$ cat config.mk
export PLATFORM = ihp-sg13g2
export DESIGN_NAME = serial_adder
export DESIGN_NICKNAME = d
export VERILOG_FILES = /design/src/rtl/serial_adder_pkg.sv /design/src/rtl/fa_cell.sv /design/src/rtl/serial_adder.sv
export SDC_FILE = /design/constraint.sdc
export NUM_CORES = 1
export LEC_CHECK = 0
export BUFFER_PORTS_ARGS = -buffer_cell sg13g2_buf_2
export CORE_MARGIN = 24
export CORE_UTILIZATION = 55
export DETAILED_ROUTE_END_ITERATION = 8
export GPL_ROUTABILITY_DRIVEN = 0
export PLACE_DENSITY = 0.83
export SKIP_LAST_GASP = 1
export SLEW_MARGIN = 20
export SYNTH_ARGS = -nofsm -noshare
export SYNTH_HDL_FRONTEND = slang
export SYNTH_HIERARCHICAL = 1
export SYNTH_SLANG_ARGS = --single-unit
$ cat constraint.sdc
create_clock -name clk -period 0.8 [get_ports clk]
set_input_delay 0.04 -clock clk [delete_from_list [all_inputs] [get_ports clk]]
set_output_delay 0.04 -clock clk [all_outputs]
set_load 0.1 [all_outputs]
$ cat src/rtl/serial_adder_pkg.sv
// Shared types and parameter limits for the bit-serial adder.
package serial_adder_pkg;

  typedef enum logic [0:0] {
    IDLE = 1'b0,
    RUN  = 1'b1
  } state_e;

  localparam int unsigned WIDTH_MIN = 32'd2;
  localparam int unsigned WIDTH_MAX = 32'd64;

  function automatic logic width_ok(input int unsigned w);
    return (w >= WIDTH_MIN) && (w <= WIDTH_MAX);
  endfunction

endpackage

$ cat src/rtl/fa_cell.sv
// Single full-adder cell; the only arithmetic element of the serial datapath.
module fa_cell (
  input  logic a,
  input  logic b,
  input  logic cin,
  output logic s,
  output logic cout
);

  assign s    = a ^ b ^ cin;
  assign cout = (a & b) | (cin & (a ^ b));

endmodule

$ cat src/rtl/serial_adder.sv
// Bit-serial WIDTH-bit adder with start/busy/done handshake.
// Optional signed-overflow output enabled by defining SERIAL_ADDER_OVF_EN.
module serial_adder
  import serial_adder_pkg::*;
#(
  parameter int WIDTH = 8
) (
  input  logic             clk,
  input  logic             rst_n,
  input  logic             start,
  input  logic [WIDTH-1:0] a,
  input  logic [WIDTH-1:0] b,
  input  logic             cin,
  output logic             busy,
  output logic             done,
  output logic [WIDTH-1:0] sum,
  output logic             cout
`ifdef SERIAL_ADDER_OVF_EN
  ,
  output logic             ovf
`endif
);

  localparam int CNT_W = $clog2(WIDTH);
  localparam logic [CNT_W-1:0] LAST_CNT = CNT_W'(WIDTH - 1);

  generate
    if (!width_ok(WIDTH)) begin : g_bad_width
      $error("serial_adder: WIDTH out of range");
    end
  endgenerate

  state_e             state_r, state_s;
  logic [CNT_W-1:0]   cnt_r;
  logic [WIDTH-1:0]   a_sh_r, b_sh_r;
  logic [WIDTH-2:0]   res_sh_r;
  logic               carry_r;
  logic               busy_r, done_r, cout_r;
  logic [WIDTH-1:0]   sum_r;
  logic               load_s, step_s, finish_s, last_s;
  logic               bit_sum_s, bit_carry_s;
  logic [WIDTH-1:0]   full_s;

  assign last_s = (cnt_r == LAST_CNT);
  // Completed result once the current bit lands on top of the bits already shifted in.
  assign full_s = {bit_sum_s, res_sh_r};

  // State register
  always_ff @(posedge clk or negedge rst_n) begin
    if (!rst_n) begin
      state_r <= IDLE;
    end else begin
      state_r <= state_s;
    end
  end

  // Next-state logic
  always_comb begin
    state_s = state_r;
    case (state_r)
      IDLE:    state_s = start ? RUN : IDLE;
      RUN:     state_s = last_s ? IDLE : RUN;
      default: state_s = IDLE;
    endcase
  end

  // Control strobes decoded from the current state
  always_comb begin
    load_s   = 1'b0;
    step_s   = 1'b0;
    finish_s = 1'b0;
    case (state_r)
      IDLE:    load_s = start;
      RUN: begin
        step_s   = 1'b1;
        finish_s = last_s;
      end
      default: load_s = 1'b0;
    endcase
  end

  fa_cell u_fa_cell (
    .a    (a_sh_r[0]),
    .b    (b_sh_r[0]),
    .cin  (carry_r),
    .s    (bit_sum_s),
    .cout (bit_carry_s)
  );

  // Operand/result shift registers, carry flop and bit counter
  always_ff @(posedge clk or negedge rst_n) begin
    if (!rst_n) begin
      a_sh_r   <= '0;
      b_sh_r   <= '0;
      res_sh_r <= '0;
      carry_r  <= 1'b0;
      cnt_r    <= '0;
    end else if (load_s) begin
      a_sh_r   <= a;
      b_sh_r   <= b;
      res_sh_r <= '0;
      carry_r  <= cin;
      cnt_r    <= '0;
    end else if (step_s) begin
      a_sh_r   <= {1'b0, a_sh_r[WIDTH-1:1]};
      b_sh_r   <= {1'b0, b_sh_r[WIDTH-1:1]};
      res_sh_r <= full_s[WIDTH-1:1];
      carry_r  <= bit_carry_s;
      cnt_r    <= cnt_r + CNT_W'(1);
    end
  end

  // Handshake flags and result registers; results move only on the finishing edge
  always_ff @(posedge clk or negedge rst_n) begin
    if (!rst_n) begin
      busy_r <= 1'b0;
      done_r <= 1'b0;
      sum_r  <= '0;
      cout_r <= 1'b0;
    end else begin
      done_r <= finish_s;
      if (load_s) begin
        busy_r <= 1'b1;
      end else if (finish_s) begin
        busy_r <= 1'b0;
      end
      if (finish_s) begin
        sum_r  <= full_s;
        cout_r <= bit_carry_s;
      end
    end
  end

`ifdef SERIAL_ADDER_OVF_EN
  logic ovf_r;

  // Signed overflow: carry into the MSB differs from carry out of it
  always_ff @(posedge clk or negedge rst_n) begin
    if (!rst_n) begin
      ovf_r <= 1'b0;
    end else if (finish_s) begin
      ovf_r <= carry_r ^ bit_carry_s;
    end
  end

  assign ovf = ovf_r;
`endif

  assign busy = busy_r;
  assign done = done_r;
  assign sum  = sum_r;
  assign cout = cout_r;

endmodule
### Word level (Yosys, flattened, before mapping)

Cells that the tools add are included.

| storage, ports and cells | value |
|---|---|
| register bits | 39 |
| input port bits | 20 |
| output and inout port bits | 11 |
| logic and storage cells | 38 |

| cells by class | value |
|---|---|
| add/subtract/negate cells | 1 |
| equal/unequal tests | 1 |
| multiplexer cells | 18 |
| bitwise operators | 6 |
| reduce and logical (&&, ||, !) cells | 2 |

Operators by type and width:

| cell | count |
|---|---|
| $mux 8 | 4 |
| $mux 7 | 2 |
| $mux 1 | 9 |
| $mux 3 | 2 |
| $reduce_bool 2->1 | 2 |
| $add 3x1->3 const B | 1 |
| $eq 3x3->1 const B | 1 |
| $and 1x1->1 | 2 |
| $pmux 1 s2 | 1 |
| $xor 1x1->1 | 2 |
| $not 1->1 | 1 |
| $or 1x1->1 | 1 |

### Logic depth before layout (Yosys ltp)

Gate-level depths: netlist of the first run.

| depth | value |
|---|---|
| word-level depth | 5 |
| depth in mapped cells | 5 |
| depth with buffers taken out | 4 |

### By module

The synthesis of the first run kept the hierarchy.

By module, submodules not included:

| module | instances | cells an instance | area an instance (um2) | seq. area each (um2) |
|---|---|---|---|---|
| serial_adder | 1 | 155 | 3,011.6 | 1,910.6 |
| fa_cell | 1 | 5 | 52.6 | 0.0 |

### Worst setup path before layout of the first run

No wires, ideal clock.

| timing | value |
|---|---|
| kind | flip-flop to flip-flop |
| start point | register cout (netlist name) |
| end point | register cout_r (netlist: cout) |
| setup time | 0.124 ns |
| arrival time | 0.608 ns |
| required time | 0.676 ns |
| setup slack | 0.068 ns |
| stages on the path, launching flop included | 2 |
| path buffers | 0 |
| period minus slack after synthesis | 0.732 ns |
| path through | dfrbpq_1 > mux2_1 |

RTL lines:

| what | line | RTL |
|---|---|---|
| end signal, assigned | serial_adder.sv:129 | `cout_r <= bit_carry_s;` |
| end, declared | serial_adder.sv:38 | `logic busy_r, done_r, cout_r;` |

### Worst setup path in the final report of the first run

| timing | value |
|---|---|
| start point | register cnt_r[0] |
| end point | register sum_r[4] (netlist: sum[4]) |

| between the ends | value |
|---|---|
| word-level cells in the longest chain between the ends | 2 |

RTL lines:

| what | line | RTL |
|---|---|---|
| start, declared | serial_adder.sv:34 | `logic [CNT_W-1:0] cnt_r;` |
| start signal, assigned | serial_adder.sv:109 | `cnt_r <= cnt_r + CNT_W'(1);` |
| $eq 3x3->1 | serial_adder.sv:44 | `assign last_s = (cnt_r == LAST_CNT);` |
| $mux 1 | serial_adder.sv:72 | `case (state_r)` |
| end signal, assigned | serial_adder.sv:128 | `sum_r <= full_s;` |
| end, declared | serial_adder.sv:39 | `logic [WIDTH-1:0] sum_r;` |

No other way between the ends.
A chain may end at the register's enable or synchronous reset.

==> results of run 1 <==
-- cell type report --
class	count	area, um^2
Clock buffer	9	131
Clock inverter	1	5.44
Fill cell	261	1660
Inverter	10	54.4
Multi-Input combinational cell	100	982
Sequential cell	39	1910
Timing Repair Buffer	60	601
-- kinds of logic after synthesis --
group	synth area share [%]
buffers and inverters	5.63
XOR/XNOR	1.89
multiplexers	5.33
AO/OA/AOI/OAI	13.5
flip-flops	62.4
AND/OR/NAND/NOR	11.3
-- state kept, by name, indices dropped and copies added, names as in the netlist --
signal / flops
carry_r: 1
cout: 1
busy: 1
b_sh_r: 8
done: 1
cnt_r: 3
state_r: 1
sum: 8
res_sh_r: 7
a_sh_r: 8
-- worst min-delay path by stage --
stage	startpoint	end	slack (ns)	cells after the start
6_report	b[2]	b_sh_r[2]$_DFFE_PN0P_	0.03	3
3_3_place_gp	a[7]	a_sh_r[7]$_DFFE_PN0P_	0.21	3
2_1_floorplan	rst_n	a_sh_r[0]$_DFFE_PN0P_	0.14	0
5_1_grt	b[3]	b_sh_r[3]$_DFFE_PN0P_	0.03	3
4_1_cts	a[7]	a_sh_r[7]$_DFFE_PN0P_	0.009	3
3_5_place_dp	b[7]	b_sh_r[7]$_DFFE_PN0P_	0.22	3
-- metal layers --
| metal | wire, um | GRT usage, % |
|---|---|---|
| Metal2 | 3040 | 13.0 |
| Metal3 | 2230 | 7.45 |
| Metal4 | 85 | 0 |
| Metal5 | 0 | 0 |
-- through the flow --
stage                     utilization (%)  worst slack (ns)
after CTS                            68.6           0.00421
after global placement               65.6            0.0566
final                                69.0            0.0387
after detailed placement             65.6            0.0195
after global routing                 69.0           -0.0125
after floorplan                         -            0.0684
-- layout by cell type, fill, tap and decap left out --
cell type / n
dfrbpq_2: 1
nand4_1: 1
mux2_1: 9
nor2b_1: 15
nor2_1: 5
a21oi_1: 19
dfrbpq_1: 38
buf_8: 5
buf_1: 20
nand2b_1: 2
buf_4: 10
nand2_1: 20
xor2_1: 2
buf_2: 32
o21ai_1: 17
inv_1: 11
a22oi_1: 8
xnor2_1: 2
dlygate4sd3_1: 2
-- where the power goes --
part	switching [mW]	internal, mW
logic	1.49	0.919
registers	0.264	3.70
clock network	0.408	0.415
total	2.16	5.03
-- worst reg2reg max path, stage delays in order (launching register included) --
cell and delay [ns]:
dfrbpq_1 0.19, nand4_1 0.17, buf_4 0.15, mux2_1 0.14
-- what timing repair did --
item | CTS | global route
gates resized for setup | 0 | 2
setup endpoints to repair | 2 | 18
endpoints found under the hold margin | 1 | 1
setup buffers | 1 | 0
hold buffers | 1 | 1
pin swaps | 1 | 1
==> metrics, run 1 <==
Data arrival, critical path 0.86 ns; H-tree depth 3; launch point of the worst reg-to-reg path cnt_r[0]$_DFFE_PN0P_; Synth Register Bits 39; static leakage 125 nW; syn nets 180; Slew Limit Fails 0; Fin. Hold Viols 0; CP required 0.90 ns; Crit Path Category flop to flop; Max IR drop VDD 16.2 mV; hold crit path type input port to flop; reg2reg end sum[4]$_DFFE_PN0P_; endpoint class of the critical path flop; worst reg2reg setup slack 0.04 ns; total CTS buffers 9; post-layout min period 0.761 ns; Area after DPL 0.00351 mm^2; post-synth cell types 17; drt first-iter violations 51; CP startpoint cnt_r[0]$_DFFE_PN0P_; R2R depth 3; Max stage delay on crit path 0.19 ns; Die Ht 123 um; largest net degree at the start of global routing 9; area added between synthesis and finish 20.2%; worst path bufs/invs 1; IO Port Bufs 30; Synth area leaders dfrbpq_1 62%, a21oi_1 5.6%, mux2_1 5.3%; DR DRC count 0; synthesized area per cell 19.2 um^2; share of the synthesized area in the top cell type 62.4%; clk buf depth 2; initial antenna violation count 0; Setup TNS Final 0 ns; DP Cell Count 206; Site Rows 19; CP Depth 3; Setup violations, final 0; Post-synth top cells 39 x dfrbpq_1, 20 x nand2_1, 19 x a21oi_1; share of layout cells above drive strength 1 21.9%; IO Pins 31; max-fanout violation count 0; die width 123 um; Synth Flop Type dfrbpq_1; post-route antenna net violation count 0; max_slew headroom 91.3%; number of global-route vias before repair 1309; fin area 0.00369 mm^2; post-synth top area cell dfrbpq_1; nets 240; Root Driver buf_4; critical path's slowest cell dfrbpq_1; Final period util 95.2%; non-filler cells, final 219; die area 0.0150 mm^2; mapped cell area 0.00306 mm^2; highest clock rate 1310 MHz; GR Util All Layers 4.95%; Initial Util 57.4%; CTS tree built; Min Hold Slack 0.0330 ns; Max FO, Critical Path 8; CTS Sinks 39; routed via count 1268; Syn Inst Count 160; vias per std cell 5.79; run status finished, final reports clean; tap cell count 0; gr ovfl total 0; final WL 5360 um; clock skew 0.00291 ns; antenna cell count 0; clock insertion delay at the later pin of the skew report 0.22 ns; Top Family by Delay on Critical Path flip-flops; Seq/Total Area, Yosys 62.4%; routed length per instance 24.5 um; worst-path cell chain nand4_1, buf_4, mux2_1; count leader, synth dfrbpq_1; Ys Warns 4; CTS clk-pin slew, worst paths 0.04 ns; overall power 7.19 mW; DRT Pass-1 Iters 4; type of origin of the critical path flop; RSZ-0062 raised after global routing true; core area 0.00534 mm^2; number of max-cap violations 0; post-DP HPWL 4180 um; Pwr per Cell Area 1950 mW/mm^2; first-pass GRT wire length 8320 um; Slew @ Worst Pin 0.218 ns; CP Capture Point sum[4]$_DFFE_PN0P_
(Power assumes the default switching activity.)
==> inputs of run 2 (changes only) <==
--- a/config.mk
+++ b/config.mk
@@ -11,6 +11,7 @@
 export DETAILED_ROUTE_END_ITERATION = 8
 export GPL_ROUTABILITY_DRIVEN = 0
 export PLACE_DENSITY = 0.83
+export RECOVER_POWER = 50
 export SKIP_LAST_GASP = 1
 export SLEW_MARGIN = 20
 export SYNTH_ARGS = -nofsm -noshare
==> metrics, run 2 (synthesized netlist as in run 1, its figures left out) <==
run status finished, final reports clean; Min Hold Slack 0.0330 ns (-0.00000660 ns); CTS tree built; max_slew headroom 91.3% (about the same); clock skew 0.00291 ns (unchanged); Slew Limit Fails 0 (unchanged); post-route antenna net violation count 0 (unchanged); WL Metal2 2980 um (-2.1%); Crit Path Category flop to flop; clk buf depth 2 (unchanged); Detail Route Metal4 WL 149 um (+75%); Setup violations, final 0 (unchanged); Initial Util 57.4% (unchanged); tap cell count 0 (unchanged); H-tree depth 3 (unchanged); DP Cell Count 206 (unchanged); largest net degree at the start of global routing 9 (unchanged); CTS Sinks 39 (unchanged); area added between synthesis and finish 20.2% (about the same); Filler Cells Inserted 261 (unchanged); static leakage 125 nW (about the same); fin area 0.00368 mm^2 (about the same); Root Driver buf_4; Metal3 Routed Length 2230 um (-0.27%); critical path's slowest cell dfrbpq_1; worst-path cell chain nand4_1, buf_4, mux2_1; non-filler cells, final 219 (unchanged); Worst Setup Slack, final 0.0396 ns (+0.000898 ns); IO Pins 31 (unchanged); initial antenna violation count 0 (unchanged); Setup TNS Final 0 ns (unchanged); routed via count 1276 (+0.63%); Top Family by Delay on Critical Path flip-flops; antenna cell count 0 (unchanged); Slew @ Worst Pin 0.218 ns (+0.0000129 ns); final WL 5350 um (-0.15%); worst reg2reg setup slack 0.04 ns (about the same); CP required 0.90 ns (about the same); die width 123 um (unchanged); total CTS buffers 9 (unchanged); Data arrival, critical path 0.86 ns (about the same); worst path bufs/invs 1 (unchanged); post-layout min period 0.760 ns (-0.000898 ns); Die Ht 123 um (unchanged); DR DRC count 0 (unchanged); Top Metal Used Metal4; core area 0.00534 mm^2 (unchanged); first-pass GRT wire length 8320 um (unchanged); Fin. Hold Viols 0 (unchanged); GR Util All Layers 4.95% (unchanged); DP Worst Slack 0.0195 ns (unchanged); routed length per instance 24.4 um (-0.15%); commonest non-fill, non-tap cell in the layout dfrbpq_1; Final period util 95.1% (-0.11 points); drt first-iter violations 51 (unchanged); DRT Pass-1 Iters 4 (unchanged); max-fanout violation count 0 (unchanged); multi-input logic area 982 um^2 (unchanged); CTS clk-pin slew, worst paths 0.04 ns (about the same); number of max-cap violations 0 (unchanged); hold crit path type input port to flop; Max IR drop VDD 16.2 mV (-0.16%); Max stage delay on crit path 0.19 ns (about the same); share of layout cells above drive strength 1 21.5% (-0.46 points); clock insertion delay at the later pin of the skew report 0.22 ns (about the same); post-DP HPWL 4180 um (unchanged); Pwr per Cell Area 1950 mW/mm^2 (about the same); gr ovfl total 0 (unchanged); commonest non-fill, non-tap cells in the layout 38 x dfrbpq_1, 31 x buf_2, 21 x buf_1; number of global-route vias before repair 1309 (unchanged); Max FO, Critical Path 8 (unchanged); Area after DPL 0.00351 mm^2 (unchanged); highest clock rate 1320 MHz (+0.12%); Site Rows 19 (unchanged); type of origin of the critical path flop; nets 240 (unchanged); endpoint class of the critical path flop; RSZ-0062 raised after global routing true; vias per std cell 5.83 (+0.63%); die area 0.0150 mm^2 (unchanged); IO Port Bufs 30 (unchanged); Register Area 0.00191 mm^2 (unchanged)
-- run 2: layout make-up --
class                      count  area share (%)
clock buffer                   9            3.55
clock inverter                 1           0.148
inverter                      10            1.48
multi-input combinational    100            26.7
sequential                    39            51.9
timing repair buffer          60            16.3
-- run 2: path summary, 6_finish.rpt --
kind / start / to / cells after the start
worst max-delay path: cnt_r[1]$_DFFE_PN0P_ / sum[4]$_DFFE_PN0P_ / 3
worst min-delay path: b[2] / b_sh_r[2]$_DFFE_PN0P_ / 3
worst max register to register: cnt_r[1]$_DFFE_PN0P_ / sum[4]$_DFFE_PN0P_ / 3
worst min register to register: b_sh_r[4]$_DFFE_PN0P_ / b_sh_r[3]$_DFFE_PN0P_ / 2
max in group asynchronous: rst_n / sum[2]$_DFFE_PN0P_ / 2
min in group asynchronous: rst_n / res_sh_r[0]$_DFFE_PN0P_ / 2
-- run 2: power by group --
part           internal [mW]  switching [mW]
Combinational          0.918            1.49
Sequential              3.70           0.263
Clock                  0.415           0.408
-- run 2: stage by stage --
step,power (mW),util [%]
global route,7.54,68.9
CTS,7.23,68.6
floorplan,5.68,-
finish,7.19,68.9
detailed placement,6.39,65.6
global placement,6.26,65.6
-- run 2: metal layers --
| layer | vias up | track usage [%] |
|---|---|---|
| Metal3 | 26 | 7.45 |
| Metal1 | 689 | - |
| Metal2 | 561 | 13.0 |
| Metal5 | - | 0 |
| Metal4 | 0 | 0 |
-- run 2: tightest hold or removal path, stage by stage --
cell and delay (ns):
buf_2 0.06, a21oi_1 0.07, o21ai_1 0.05
-- run 2: timing repair --
action / in CTS / in global routing
pin swaps: 1 / 1
hold buffers: 1 / 1
setup buffers: 1 / 0
gates resized for setup: 0 / 2
setup endpoints to repair: 2 / 18
endpoints found under the hold margin: 1 / 1
